$ cat src/rtl/sub_tc_16_16_serial.sv
// ============================================================================
// Module   : sub_tc_16_16_serial
// Brief    : Bit-serial two's-complement subtractor, diff = a - b, LSB first.
// Revision : 1.0 - initial release
// ============================================================================
`default_nettype none

module sub_tc_16_16_serial #(
  parameter int WIDTH = 16
) (
  input  logic             clk,
  input  logic             rst,
  input  logic             in_valid,
  output logic             in_ready,
  input  logic [WIDTH-1:0] a,
  input  logic [WIDTH-1:0] b,
  output logic             out_valid,
  input  logic             out_ready,
  output logic [WIDTH:0]   diff,
  output logic             ovf,
  output logic             busy
);

  localparam int CW = $clog2(WIDTH + 1);

  localparam logic [1:0] S_IDLE = 2'd0;
  localparam logic [1:0] S_RUN  = 2'd1;
  localparam logic [1:0] S_DONE = 2'd2;

  logic [1:0]    r_state;
  logic [1:0]    w_next;
  logic [WIDTH:0] r_a;
  logic [WIDTH:0] r_nb;
  logic [WIDTH:0] r_shift;
  logic          r_carry;
  logic [CW-1:0] r_cnt;
  logic          w_sum;
  logic          w_cout;
  logic          w_last;

  // Single full-adder slice working on the current LSBs of the operand shifters
  assign w_sum  = r_a[0] ^ r_nb[0] ^ r_carry;
  assign w_cout = (r_a[0] & r_nb[0]) | (r_a[0] & r_carry) | (r_nb[0] & r_carry);
  assign w_last = (r_cnt == CW'(WIDTH));

  always_ff @(posedge clk) begin
    if (rst) r_state <= S_IDLE;
    else     r_state <= w_next;
  end

  always_comb begin
    w_next = r_state;
    case (r_state)
      S_IDLE:  if (in_valid)  w_next = S_RUN;
      S_RUN:   if (w_last)    w_next = S_DONE;
      S_DONE:  if (out_ready) w_next = S_IDLE;
      default: w_next = S_IDLE;
    endcase
  end

  always_comb begin
    in_ready  = (r_state == S_IDLE);
    out_valid = (r_state == S_DONE);
    busy      = (r_state != S_IDLE);
  end

  always_ff @(posedge clk) begin
    if (rst) begin
      r_a     <= '0;
      r_nb    <= '0;
      r_shift <= '0;
      r_carry <= 1'b0;
      r_cnt   <= '0;
      diff    <= '0;
      ovf     <= 1'b0;
    end else begin
      case (r_state)
        S_IDLE: begin
          if (in_valid) begin
            // Sign-extend before inverting so b = -2^(WIDTH-1) stays exact
            r_a     <= {a[WIDTH-1], a};
            r_nb    <= ~{b[WIDTH-1], b};
            r_carry <= 1'b1;
            r_cnt   <= '0;
            r_shift <= '0;
          end
        end
        S_RUN: begin
          r_a     <= r_a >> 1;
          r_nb    <= r_nb >> 1;
          r_carry <= w_cout;
          r_cnt   <= r_cnt + 1'b1;
          r_shift <= {w_sum, r_shift[WIDTH:1]};
          if (w_last) begin
            diff <= {w_sum, r_shift[WIDTH:1]};
            ovf  <= w_sum ^ r_shift[WIDTH];
          end
        end
        default: ;
      endcase
    end
  end

endmodule

`default_nettype wire

$ cat config.mk
export PLATFORM = asap7
export DESIGN_NAME = sub_tc_16_16_serial
export DESIGN_NICKNAME = d
export VERILOG_FILES = /design/src/rtl/sub_tc_16_16_serial.sv
export SDC_FILE = /design/constraint.sdc
export NUM_CORES = 1
export LEC_CHECK = 0
export CAP_MARGIN = 5
export CORE_ASPECT_RATIO = 0.7
export CORE_UTILIZATION = 45
export CORNER = BC
export DETAILED_ROUTE_END_ITERATION = 8
export DONT_BUFFER_PORTS = 1
export GPL_TIMING_DRIVEN = 0
export PLACE_DENSITY_LB_ADDON = 0.05
export SKIP_CTS_REPAIR_TIMING = 1
export SYNTH_ARGS = -nofsm -noshare
export SYNTH_HDL_FRONTEND = slang
export SYNTH_SLANG_ARGS = --single-unit
$ cat constraint.sdc
# times in ps, capacitances in fF
create_clock -name clk -period 468 [get_ports clk]
set_clock_uncertainty 15 [all_clocks]
set_input_delay 23.4 -clock clk [delete_from_list [all_inputs] [get_ports clk]]
set_output_delay 23.4 -clock clk [all_outputs]
set_load 1 [all_outputs]
$ cat asap7_excerpts/config.mk
# Some lines of asap7/config.mk
# A value set with ?= is a default, which the design's own settings replace.
export DONT_USE_CELLS          = *x1p*_ASAP7* *xp*_ASAP7*
export DONT_USE_CELLS          += SDF* ICG*
export MIN_ROUTING_LAYER       ?= M2
export MIN_CLK_ROUTING_LAYER   ?= M4
export MAX_ROUTING_LAYER       ?= M7
$ cat asap7_excerpts/tech.lef
# Some lines of asap7/lef/asap7_tech_1x_201209.lef
LAYER M2
  TYPE ROUTING ;
  DIRECTION HORIZONTAL ;
  WIDTH 0.018 ;
  PITCH 0.045 0.036 ;
END M2
LAYER M3
  TYPE ROUTING ;
  DIRECTION VERTICAL ;
  PITCH 0.036 ;
  WIDTH 0.018 ;
END M3
LAYER M4
  TYPE ROUTING ;
  DIRECTION HORIZONTAL ;
  PITCH 0.048 ;
  WIDTH 0.024 ;
END M4
LAYER M5
  TYPE ROUTING ;
  DIRECTION VERTICAL ;
  PITCH 0.048 ;
  WIDTH 0.024 ;
END M5
LAYER M6
  TYPE ROUTING ;
  DIRECTION HORIZONTAL ;
  PITCH 0.064 ;
  WIDTH 0.032 ;
END M6
LAYER M7
  TYPE ROUTING ;
  DIRECTION VERTICAL ;
  PITCH 0.064 ;
  WIDTH 0.032 ;
  TYPE ROUTING ;
  DIRECTION VERTICAL ;
END M7
# Some lines of asap7/lef/asap7sc7p5t_28_R_1x_220121a.lef
SITE asap7sc7p5t
  CLASS CORE ;
  SIZE 0.054 BY 0.270 ;
END asap7sc7p5t
$ cat asap7_excerpts/setRC.tcl
# Some lines of asap7/setRC.tcl
# Resistance in kohm and capacitance in fF, per um of wire. Final timing uses extracted values instead.
set_layer_rc -layer M2 -resistance 4.62311E-02 -capacitance 1.84542E-01
set_layer_rc -layer M3 -resistance 3.63251E-02 -capacitance 1.53955E-01
set_layer_rc -layer M4 -resistance 2.03083E-02 -capacitance 1.89434E-01
set_layer_rc -layer M5 -resistance 1.93005E-02 -capacitance 1.71593E-01
set_layer_rc -layer M6 -resistance 1.18619E-02 -capacitance 1.76146E-01
set_layer_rc -layer M7 -resistance 1.25311E-02 -capacitance 1.47030E-01
set_wire_rc -signal -resistance 3.23151E-02 -capacitance 1.73323E-01
set_wire_rc -clock -resistance 5.13971E-02 -capacitance 1.44549E-01
$ cat asap7_excerpts/cells.lib
/* Excerpt of the cell library that the flow read, with its values unchanged. Cells: for some kinds
   of gate, the type with the most total area after synthesis of the first run. Some cells of the
   worst setup path after layout of the first run are included. Some of that path's arcs have their
   delay table, in full. All files have the units and conditions of the first. Everything else is
   left out. */
/* asap7/lib/NLDM/asap7sc7p5t_AO_RVT_FF_nldm_211120.lib.gz */
library (asap7sc7p5t_AO_RVT_FF_nldm_211120) {
  delay_model : table_lookup;
  capacitive_load_unit (1,ff);
  leakage_power_unit : "1pW";
  time_unit : "1ps";
  voltage_unit : "1V";
  nom_temperature : 0;
  nom_voltage : 0.77;
  operating_conditions (PVT_0P77V_0C) {
    process : 1;
    temperature : 0;
    voltage : 0.77;
  }
  cell (AOI211x1_ASAP7_75t_R) {
    area : 0.17496;
    leakage_power () {
      value : 49.4074;
    }
    pin (Y) {
      direction : output;
      function : "(!A1 * !B * !C) + (!A2 * !B * !C)";
      max_capacitance : 46.08;
    }
    pin (A1) {
      direction : input;
      capacitance : 0.91577;
    }
    pin (A2) {
      direction : input;
      capacitance : 0.997;
    }
    pin (B) {
      direction : input;
      capacitance : 0.975073;
    }
    pin (C) {
      direction : input;
      capacitance : 1.05968;
    }
  }
}
/* asap7/lib/NLDM/asap7sc7p5t_INVBUF_RVT_FF_nldm_220122.lib.gz */
library (asap7sc7p5t_INVBUF_RVT_FF_nldm_211120) {
  lu_table_template (delay_template_7x7_x1) {
    variable_1 : input_net_transition;
    variable_2 : total_output_net_capacitance;
  }
  cell (BUFx6f_ASAP7_75t_R) {
    area : 0.1458;
    pin (Y) {
      direction : output;
      function : "A";
      max_capacitance : 184.32;
      timing () {
        related_pin : "A";
        timing_sense : positive_unate;
        timing_type : combinational;
        cell_fall (delay_template_7x7_x1) {
          index_1 ("5, 10, 20, 40, 80, 160, 320");
          index_2 ("2.88, 5.76, 11.52, 23.04, 46.08, 92.16, 184.32");
          values ( \
            "11.6621, 13.293, 16.0337, 20.8956, 30.1405, 48.369, 84.7359", \
            "13.3651, 14.9841, 17.745, 22.5971, 31.841, 50.0699, 86.4332", \
            "16.4406, 18.0847, 20.795, 25.6444, 34.9128, 53.1437, 89.5148", \
            "20.8547, 22.59, 25.426, 30.38, 39.6808, 57.9089, 94.2168", \
            "27.0463, 28.9333, 31.9833, 37.1106, 46.4456, 64.7215, 101.006", \
            "35.7222, 37.8226, 41.1084, 46.4533, 55.8543, 74.0139, 110.301", \
            "48.2373, 50.5824, 54.2681, 60.1279, 69.7688, 87.9994, 124.265" \
          );
        }
      }
    }
    pin (A) {
      direction : input;
      capacitance : 1.33316;
    }
  }
  cell (INVx1_ASAP7_75t_R) {
    area : 0.04374;
    leakage_power () {
      value : 32.6162;
    }
    pin (Y) {
      direction : output;
      function : "!A";
      max_capacitance : 46.08;
    }
    pin (A) {
      direction : input;
      capacitance : 0.683716;
    }
  }
}
/* asap7/lib/NLDM/asap7sc7p5t_OA_RVT_FF_nldm_211120.lib.gz */
library (asap7sc7p5t_OA_RVT_FF_nldm_211120) {
  cell (OA211x2_ASAP7_75t_R) {
    area : 0.11664;
    leakage_power () {
      value : 109.87;
    }
    pin (Y) {
      direction : output;
      function : "(A1 * B * C) + (A2 * B * C)";
      max_capacitance : 92.16;
    }
    pin (A1) {
      direction : input;
      capacitance : 0.541166;
    }
    pin (A2) {
      direction : input;
      capacitance : 0.570419;
    }
    pin (B) {
      direction : input;
      capacitance : 0.437017;
    }
    pin (C) {
      direction : input;
      capacitance : 0.447261;
    }
  }
}
/* asap7/lib/NLDM/asap7sc7p5t_SIMPLE_RVT_FF_nldm_211120.lib.gz */
library (asap7sc7p5t_SIMPLE_RVT_FF_nldm_250407) {
  cell (AND3x1_ASAP7_75t_R) {
    area : 0.08748;
    cell_leakage_power : 64.4823;
    leakage_power () {
      value : 64.4823;
    }
    pin (Y) {
      direction : output;
      function : "(A * B * C)";
      max_capacitance : 46.08;
    }
    pin (A) {
      direction : input;
      capacitance : 0.653322;
    }
    pin (B) {
      direction : input;
      capacitance : 0.612447;
    }
    pin (C) {
      direction : input;
      capacitance : 0.645417;
    }
  }
}
/* asap7/lib/NLDM/asap7sc7p5t_SEQ_RVT_FF_nldm_220123.lib */
library (asap7sc7p5t_SEQ_RVT_FF_nldm_220123) {
  lu_table_template (delay_template_7x7) {
    variable_1 : input_net_transition;
    variable_2 : total_output_net_capacitance;
  }
  cell (DFFHQNx1_ASAP7_75t_R) {
    area : 0.2916;
    leakage_power () {
      value : 150.698;
    }
    pin (QN) {
      direction : output;
      function : "IQN";
      max_capacitance : 46.08;
      timing () {
        related_pin : "CLK";
        timing_sense : non_unate;
        timing_type : rising_edge;
        cell_fall (delay_template_7x7) {
          index_1 ("5, 10, 20, 40, 80, 160, 320");
          index_2 ("0.72, 1.44, 2.88, 5.76, 11.52, 23.04, 46.08");
          values ( \
            "32.221, 35.789, 41.5655, 50.4255, 65.2031, 92.4605, 145.878", \
            "33.746, 37.3171, 43.095, 51.954, 66.7169, 93.9906, 147.409", \
            "36.461, 40.0331, 45.8049, 54.6668, 69.46, 96.7046, 150.123", \
            "40.3932, 43.9543, 49.7248, 58.5865, 73.3693, 100.627, 154.045", \
            "45.564, 49.1282, 54.8955, 63.7651, 78.5317, 105.809, 159.231", \
            "52.3004, 55.8437, 61.6145, 70.4879, 85.2735, 112.537, 165.966", \
            "60.604, 64.1543, 69.9242, 78.7897, 93.5819, 120.861, 174.31" \
          );
        }
      }
    }
    pin (CLK) {
      direction : input;
      capacitance : 0.52201;
    }
    pin (D) {
      direction : input;
      capacitance : 0.62135;
    }
    ff (IQN,IQNN) {
      clocked_on : "CLK";
      next_state : "!D";
    }
  }
}
Use of the excerpt's cells after synthesis of the first run --
Cells by type:
- DFFHQNx1 | number 76, total area 22.162 µm²
- OA211x2 | number 34, total area 3.966 µm²
- AOI211x1 | number 16, total area 2.799 µm²
- INVx1 | number 41, total area 1.793 µm²
- AND3x1 | number 20, total area 1.750 µm²
- BUFx6f | number 9, total area 1.312 µm²
- other types (28) | number 179, total area 18.721 µm²
- all cells | number 375, total area 52.503 µm²

Slew, load and delay along the final worst setup path of the first run --
With extracted wires. A load is pins plus wire; the timer also models wire resistance, so a delay can differ from the table's value at that load.
Launch: kind register to output, clock arrival at the launching flip-flop 46.5 ps
Arc by arc:
- DFFHQNx1 | timing arc CLK -> QN, edge in and out rise -> fall, input wire delay 0.0 ps, slew at the input 17.7 ps, load capacitance 4.49 fF, arc delay 49.9 ps
- BUFx6f | timing arc A -> Y, edge in and out fall -> fall, input wire delay 0.4 ps, slew at the input 34.1 ps, load capacitance 8.77 fF, arc delay 22.5 ps
- BUFx2 | timing arc A -> Y, edge in and out fall -> fall, input wire delay 0.5 ps, slew at the input 12.3 ps, load capacitance 8.10 fF, arc delay 24.2 ps
- BUFx2 | timing arc A -> Y, edge in and out fall -> fall, input wire delay 0.5 ps, slew at the input 24.4 ps, load capacitance 6.86 fF, arc delay 25.8 ps
- NAND2x1 | timing arc B -> Y, edge in and out fall -> rise, input wire delay 0.7 ps, slew at the input 22.0 ps, load capacitance 2.14 fF, arc delay 15.3 ps
- INVx1 | timing arc A -> Y, edge in and out rise -> fall, input wire delay 0.4 ps, slew at the input 19.0 ps, load capacitance 1.15 fF, arc delay 8.8 ps
At the end point: arrival time 195.5 ps, required time 429.6 ps, slack 234.1 ps

==> impl_metrics.yaml, run 1 <==
cts:
  clk_latency_ps: 48
  cts_made_buffers: 9
  htree_levels: 3
  clock_sinks: 76
  clk_path_buf_depth: 2
  cts_tree: "done"
  path_clk_slew_ps: 19
  cts_root_buf: "BUFx4"
worst_setup_path:
  cpMostUsedCell: "BUFx2"
  cp.required_ps: 430
  r2r-start: "r_state[1]$_SDFFE_PP0P_"
  critical-path-slowest-cell: "DFFHQNx1"
  crit_chain: "BUFx6f, BUFx2, BUFx2, NAND2x1, INVx1"
  reg2reg_to: "r_a[1]$_SDFFE_PP0P_"
  crit_buf_inv: 4
  cp_data_arrival_time_ps: 196
  slowest_delay_ps: 50
  path_class: "flip-flop to output port"
  reg2reg_setup_slack_ps: 254
  cp_top_family: "buffers and inverters"
  crit_cells: 5
  cp-end-kind: "output port"
  crit_path_max_fanout: 10
  startpoint_type: "flip-flop"
  reg2reg_depth: 9
route:
  vias: 3702
  drt-total-wl_mm: 1.023
  drc: 0
  ant_nets: 0
  viasPerCell: 7.133
  drt_iter0_drc: 67
  firstDrtPassIters: 4
  routedWlPerCell_um: 1.971
synthesis:
  synth.area.top_cells: "DFFHQNx1, OA211x2, AOI211x1, AO221x1, OA21x2"
  synth_warnings: 1
  yosysTopAreaCell: "DFFHQNx1"
  synth_xor_area_share_pct: 1.527
  synth_comb_area_leader: "compound AO/OA/AOI/OAI gates"
  ys_seq_area_share_pct: 42.21
  synth_fa_ha_area_share_pct: 0
  synth_compound_area_share_pct: 31.05
  synth_cell_types: 34
  netlist_top_cells_count: "DFFHQNx1, INVx1, OA211x2"
  synthArstFlopShare_pct: 0
  syn_nets: 411
  syn-cell-area_um2: 52.50
  ys.flop_type: "DFFHQNx1"
  synth_top_area_share_pct: 42.21
  ys_ff_latch: 76
  syn_area_per_cell_um2: 0.1400
  synth_cells: 375
  synth_most_common_cell: "DFFHQNx1"
  yosys.area_share.simple_pct: 14.83
floorplanning:
  fp.dieW_um: 14.91
  die_y_um: 11.04
  start_util_pct: 45.85
  floorplan.rows: 33
  die-area_um2: 164.6
  core_um2: 114.5
  pin_count: 57
sta:
  fmax_ghz: 4.275
  setup_viol_count_final: 0
  hold_viol: 0
  tns_ps: 0
  period_minus_slack_ps: 233.9
  finalCritPeriodShare_pct: 49.99
  grt_setup_unrepaired: "no"
  slew_violations: 0
  max_slew_margin_pct: 86.21
  tightest_slew_ps: 44.14
placed_design:
  hpwlAfterDp_um: 691.3
  post_dp_cell_area_um2: 54.43
  gp_congestion: 0.5332
  place.port_buffers: 0
pwr:
  peakVddDrop_v: 0.002249
  p_leak_nw: 37.42
  p_per_area_nw_per_um2: 8639
global_route:
  grt_usage_pct: 7.397
  grt_pass1_wl_mm: 1.557
  overflow: 0
  grt_max_degree: 14
  grt_pass1_vias: 3122
worst_hold_path:
  holdPathEnd: "r_a[0]$_SDFFE_PP0P_"
  hp-start: "rst"
  hold_depth: 4
  worstHoldPathType: "primary input to flip-flop"
cells_and_area:
  drive_gt1_share_pct: 44.37
  areaGrowthSynthToFinish_pct: 15.88
  insertedDiodeCount: 0
  nNetsFinal: 484
  stdcell_area_um2: 60.84
outcome:
  status: "finished clean"
run:
  maxCapViolations: 0
==> registers in the layout, indices dropped and copies added (netlist names) <==
name and flops:
r_shift 16, diff 17, ovf 1, r_cnt 5
r_state 2, r_a 17, r_carry 1, r_nb 17
==> cells in the final DEF (no fill, tap or decap), types with 3 or more instances in the layout <==
cell type,count
AOI211x1,16
INVx1,41
OA211x2,34
NAND2x1,17
AOI21x1,3
BUFx6f,9
DFFHQNx1,76
AO22x1,4
AO32x1,15
AO21x1,18
OA21x2,20
NOR2x1,17
AND3x1,20
AO221x1,17
BUFx3,6
AND2x2,19
BUFx4,9
INVx3,3
XNOR2x2,4
BUFx2,81
==> layer usage <==
metal	wire length (um)	track usage, %	share of wire, %
M4	83	3.121	8.1
M5	30	2.688	2.9
M6	1	0	0.098
M2	453	18.19	44
M7	0	0	0
M3	454	12.50	44
==> final cells by class <==
| cell class | count | area (um^2) |
|---|---|---|
| multi-input cells | 221 | 24.89 |
| flip-flops and latches | 76 | 22.16 |
| fillers | 626 | 53.67 |
| repair buffers | 62 | 4.520 |
| plain buffers | 35 | 3.528 |
| inverters | 43 | 1.925 |
| well taps | 66 | 1.925 |
| clock inverters | 4 | 0.3499 |
| clock buffers | 12 | 1.545 |
==> logic make-up after synthesis <==
family,Yosys count
flip-flops,76
buffers and inverters,78
AND/OR/NAND/NOR,83
AO/OA/AOI/OAI,133
XOR/XNOR,5
==> where the power goes <==
part / internal, mW / leakage, nW / switching [mW] / total, mW
Sequential: 0.256 / 12.4 / 0.00697 / 0.263
Combinational: 0.0437 / 23.5 / 0.0376 / 0.0813
Clock: 0.0877 / 1.53 / 0.0936 / 0.181
Total: 0.387 / 37.4 / 0.138 / 0.526
==> stage by stage <==
stage               utilization [%]  power [mW]  setup slack (ps)  hold WS [ps]  instances
finish                        53.13      0.5256             234.1       0.01519        519
global route                  53.13      0.5365             223.1        0.1473        519
CTS                           49.19      0.5148             232.2        -34.22        457
detailed placement            47.53      0.3407             281.4         17.83        441
global placement              47.53      0.3407             281.7         18.90        441
floorplan                         -      0.3336             290.5         16.22        375
==> worst min-delay path: stages <==
cell      delay [ps]
BUFx2             10
BUFx2             20
AOI211x1           9
BUFx2             13
==> worst max-delay path by stage <==
stage / from / end / slack, ps
2_1_floorplan: r_cnt[0]$_SDFFE_PP0P_ / r_cnt[3]$_SDFFE_PP0P_ / 291
3_3_place_gp: r_state[1]$_SDFFE_PP0P_ / ovf$_SDFFE_PP0P_ / 282
3_5_place_dp: r_state[1]$_SDFFE_PP0P_ / ovf$_SDFFE_PP0P_ / 281
4_1_cts: r_state[1]$_SDFFE_PP0P_ / in_ready / 232
5_1_grt: r_state[1]$_SDFFE_PP0P_ / in_ready / 223
6_report: r_state[1]$_SDFFE_PP0P_ / in_ready / 234
No activity file was read; power rests on OpenSTA's default activity.
==> inputs of run 2 (changes only) <==
--- a/config.mk
+++ b/config.mk
@@ -5,6 +5,7 @@
 export SDC_FILE = /design/constraint.sdc
 export NUM_CORES = 1
 export LEC_CHECK = 0
+export ABC_AREA = 1
 export CAP_MARGIN = 5
 export CORE_ASPECT_RATIO = 0.7
 export CORE_UTILIZATION = 45
==> constraint.sdc (replaced) <==
# times in ps, capacitances in fF
create_clock -name clk -period 205 [get_ports clk]
set_clock_uncertainty 15 [all_clocks]
set_input_delay 10.25 -clock clk [delete_from_list [all_inputs] [get_ports clk]]
set_output_delay 10.25 -clock clk [all_outputs]
set_load 1 [all_outputs]
==> impl_metrics.yaml, run 2 <==
outcome:
  status: "finished with violations"
  violations: "negative hold slack"
synthesis:
  syn_nets: 427
  ys_seq_area_share_pct: 42.07
  ys_ff_latch: 76
  netlist_top_cells_count: "DFFHQNx1, INVx1, NOR2x1"
  yosysTopAreaCell: "DFFHQNx1"
  synth_xor_area_share_pct: 0.3045
  synth_warnings: 1
  synthArstFlopShare_pct: 0
  syn-cell-area_um2: 52.68
  synth_compound_area_share_pct: 30.75
  synth_top_area_share_pct: 42.07
  synth_most_common_cell: "DFFHQNx1"
  synth_cells: 391
  yosys.area_share.simple_pct: 16.97
  synth_fa_ha_area_share_pct: 0
  synth_cell_types: 29
  ys.flop_type: "DFFHQNx1"
  synth.area.top_cells: "DFFHQNx1, OA21x2, NOR2x1, AOI211x1, OAI22x1"
  synth_comb_area_leader: "compound AO/OA/AOI/OAI gates"
  syn_area_per_cell_um2: 0.1347
sta:
  setup_viol_count_final: 0
  hold_viol: 25
  holdWs_ps: -13.65
  slew_violations: 0
  tns_ps: 0
  period_minus_slack_ps: 199.0
  max_slew_margin_pct: 78.22
  finalCritPeriodShare_pct: 97.06
  grt_setup_unrepaired: "no"
  fmax_ghz: 5.026
  tightest_slew_ps: 69.68
worst_setup_path:
  cp-end-kind: "flip-flop"
  startpoint_type: "flip-flop"
  cp_data_arrival_time_ps: 223
  cp.required_ps: 229
  crit_path_max_fanout: 10
  path_class: "flip-flop to flip-flop"
pwr:
  p_leak_nw: 37.04
  peakVddDrop_v: 0.005854
  p_per_area_nw_per_um2: 20700
cells_and_area:
  drive_gt1_share_pct: 38.46
  reg_top3: "diff x17, r_a x17, r_nb x17"
  final_cell_mix: "BUFx2, DFFHQNx1, INVx1, NOR2x1, OA21x2"
  final_common_cell: "BUFx2"
  areaGrowthSynthToFinish_pct: 21.50
  insertedDiodeCount: 0
  stdcell_area_um2: 64.01
  nNetsFinal: 540
cts:
  clock_sinks: 76
  path_clk_slew_ps: 19
  clk_path_buf_depth: 2
  cts_root_buf: "BUFx4"
  htree_levels: 3
  cts_tree: "done"
  clk_latency_ps: 47
  cts_made_buffers: 9
route:
  vias: 3715
  ant_nets: 0
  drc: 0
  routedWlPerCell_um: 1.750
  viasPerCell: 6.483
  firstDrtPassIters: 4
  drt_iter0_drc: 52
  drt-total-wl_mm: 1.003
global_route:
  grt_usage_pct: 7.204
  grt_pass1_wl_mm: 1.518
  grt_pass1_vias: 3132
  overflow: 0
  grt_max_degree: 12
placed_design:
  hpwlAfterDp_um: 682.7
  place.port_buffers: 0
  gp_congestion: 0.5384
  post_dp_cell_area_um2: 54.60
run:
  maxCapViolations: 0
floorplanning:
  die-area_um2: 165.0
  start_util_pct: 46.00
  floorplan.rows: 33
  fp.dieW_um: 14.93
  die_y_um: 11.05
  pin_count: 57
  core_um2: 114.5
worst_hold_path:
  worstHoldPathType: "primary input to flip-flop"
==> run 2: report_power, final <==
group          switching [mW]  total [mW]  internal (mW)  leakage (nW)
sequential             0.0278       0.628          0.600          12.5
combinational           0.151       0.282          0.130          23.0
clock                   0.189       0.415          0.226          1.54
==> run 2: final cells by class <==
| class | count | area (um^2) |
|---|---|---|
| fillers | 616 | 50.51 |
| well taps | 66 | 1.925 |
| clock buffers | 14 | 1.852 |
| flip-flops and latches | 76 | 22.18 |
| plain buffers | 28 | 2.552 |
| repair buffers | 102 | 7.436 |
| inverters | 62 | 2.770 |
| multi-input cells | 225 | 25.30 |
==> run 2: cells by family after synthesis <==
group / count (synthesis)
flops: 76
compound gates: 129
simple gates: 95
xor+xnor: 1
buf+inv: 90
==> run 2: worst max-delay path: stages (launching register included) <==
cell      delay [ps]
DFFHQNx2          52
INVx2             11
NOR2x2            18
INVx3             15
BUFx6f            18
BUFx3             21
AND3x1            21
OA21x2            15
==> run 2: stage by stage <==
step | hold WS [ps] | worst slack [ps] | power [mW] | cells | utilization (%)
5_1_grt | -15.20 | 0.4045 | 1.358 | 573 | 55.90
6_report | -13.65 | 6.036 | 1.325 | 573 | 55.90
4_1_cts | -46.19 | 2.438 | 1.276 | 471 | 49.30
3_3_place_gp | 4.709 | 0.4795 | 0.8740 | 457 | 47.68
3_5_place_dp | 5.007 | -0.2543 | 0.8751 | 457 | 47.68
2_1_floorplan | 3.618 | 15.08 | 0.8512 | 391 | -
==> run 2: final timing paths <==
kind	startpoint	to	depth (start not counted)	slack, ps
max	r_state[1]$_SDFFE_PP0P_	r_nb[13]$_SDFFE_PP0P_	7	6
min	a[7]	r_a[7]$_SDFFE_PP0P_	5	-14
max reg2reg	r_state[1]$_SDFFE_PP0P_	r_nb[13]$_SDFFE_PP0P_	7	6
min reg2reg	r_shift[6]$_SDFFE_PP0P_	diff[5]$_SDFFE_PP0P_	1	23
==> run 2: metal layers <==
metal  share of wire [%]  routed length, um  track usage, %
M2                    47                468           18.35
M3                    43                435           12.03
M4                   5.6                 56           2.861
M5                   4.1                 41           2.282
M6                     0                  0               0
M7                     0                  0               0
==> inputs of run 3 (changes only) <==
--- a/config.mk
+++ b/config.mk
@@ -14,6 +14,7 @@
 export DONT_BUFFER_PORTS = 1
 export GPL_TIMING_DRIVEN = 0
 export PLACE_DENSITY_LB_ADDON = 0.05
+export SETUP_SLACK_MARGIN = 15.0
 export SKIP_CTS_REPAIR_TIMING = 1
 export SYNTH_ARGS = -nofsm -noshare
 export SYNTH_HDL_FRONTEND = slang
==> impl_metrics.yaml, run 3 (synthesis results as in run 2) <==
worst_setup_path:
  crit_buf_inv: 4
  startpoint_type: "flip-flop"
  crit_chain: "INVx2, NOR2x2, INVx3, BUFx6f, BUFx6f, AND3x1, OA21x2"
  crit_path_max_fanout: 10
  critical-path-slowest-cell: "DFFHQNx2"
  cp_data_arrival_time_ps: 213
  cp_top_family: "buffers and inverters"
  path_class: "flip-flop to flip-flop"
  cp.required_ps: 229
  cpMostUsedCell: "BUFx6f"
  cp-end-kind: "flip-flop"
  slowest_delay_ps: 52
global_route:
  grt_use_m3_pct: 12.03
  use_m4_pct: 2.861
  grt_usage_pct: 7.204
  busiest_layer: "M2"
  overflow: 0
  grt_pass1_vias: 3132
  use_m2_pct: 18.35
  grt_pass1_wl_mm: 1.518
  grt_max_degree: 12
route:
  vias: 3723
  drc: 0
  routedWlPerCell_um: 1.741
  ant_nets: 0
  firstDrtPassIters: 4
  viasPerCell: 6.430
  drt_iter0_drc: 39
  drt-total-wl_mm: 1.008
sta:
  finalCritPeriodShare_pct: 92.08
  tns_ps: 0
  tightest_slew_ps: 69.08
  fmax_ghz: 5.297
  finalWorstSetupSlack_ps: 16.23
  slew_violations: 0
  hold_viol: 25
  setup_viol_count_final: 0
  grt_setup_unrepaired: "yes"
  holdWs_ps: -12.10
  max_slew_margin_pct: 78.41
  period_minus_slack_ps: 188.8
worst_hold_path:
  worstHoldPathType: "primary input to flip-flop"
floorplanning:
  start_util_pct: 46.00
  core_um2: 114.5
  die-area_um2: 165.0
  pin_count: 57
  floorplan.rows: 33
  die_y_um: 11.05
  fp.dieW_um: 14.93
placed_design:
  hpwlAfterDp_um: 682.7
  place.port_buffers: 0
  gp_congestion: 0.5384
  post_dp_cell_area_um2: 54.60
  pre_cts_slack_ps: -0.2543
  place_inst: 457
cells_and_area:
  multiInputGateArea_um2: 25.30
  fillers: 606
  drive_gt1_share_pct: 39.18
  nNetsFinal: 546
  final_common_cell: "BUFx2"
  finalNonFillerCells: 579
  seq_area_um2: 22.18
  stdcell_area_um2: 65.00
  areaGrowthSynthToFinish_pct: 23.39
  reg_top3: "diff x17, r_a x17, r_nb x17"
  final_cell_mix: "BUFx2, DFFHQNx1, INVx1, NOR2x1, OA21x2"
  insertedDiodeCount: 0
cts:
  path_clk_slew_ps: 19
  cts_tree: "done"
  cts_made_buffers: 9
  cts_root_buf: "BUFx4"
  clk_path_buf_depth: 2
  htree_levels: 3
  clock_sinks: 76
  clk_latency_ps: 47
pwr:
  p_per_area_nw_per_um2: 20560
  peakVddDrop_v: 0.005871
  p_leak_nw: 38.20
outcome:
  status: "finished with violations"
  violations: "negative hold slack"
run:
  maxCapViolations: 0
[run 3: per-layer routing]
metal / share of wire (%) / wire length, um / vias to the layer above
M6: 0 / 0 / 0
M5: 3.9 / 39 / 0
M4: 6.1 / 61 / 47
M2: 47 / 469 / 1993
M1: - / - / 1536
M7: 0 / 0 / -
M3: 43 / 438 / 147
[run 3: area by class of cell]
| cell class | count | area share [%] |
|---|---|---|
| multi-input cells | 225 | 38.92 |
| inverters | 62 | 4.307 |
| well taps | 66 | 2.961 |
| clock buffers | 14 | 2.849 |
| repair buffers | 108 | 12.25 |
| flip-flops and latches | 76 | 34.12 |
| plain buffers | 28 | 4.598 |
[run 3: worst paths after layout]
kind	end	depth (start not counted)	slack (ps)	from
hold reg to reg	diff[5]$_SDFFE_PP0P_	1	23	r_shift[6]$_SDFFE_PP0P_
setup / recovery	r_nb[13]$_SDFFE_PP0P_	7	16	r_state[1]$_SDFFE_PP0P_
setup reg to reg	r_nb[13]$_SDFFE_PP0P_	7	16	r_state[1]$_SDFFE_PP0P_
hold / removal	r_nb[0]$_SDFFE_PP0P_	5	-12	b[0]
[run 3: report_power, final]
part           switching, mW  total, mW  internal [mW]  leakage [nW]
Sequential            0.0278      0.628          0.600          12.5
Clock                  0.189      0.416          0.226          1.54
Combinational          0.154      0.293          0.140          24.2
[run 3: metrics by stage]
step	power, mW	util (%)
after global routing	1.369	56.76
after floorplan	0.8512	-
after global placement	0.8740	47.68
after detailed placement	0.8751	47.68
after CTS	1.276	49.30
final	1.337	56.76
[run 3: worst min-delay path, delay by kind of cell]
family / cells / cell delay (ps)
AOI/OAI and AO/OA: 1 / 15
buffers and inverters: 3 / 26
and+or+nand+nor: 1 / 10
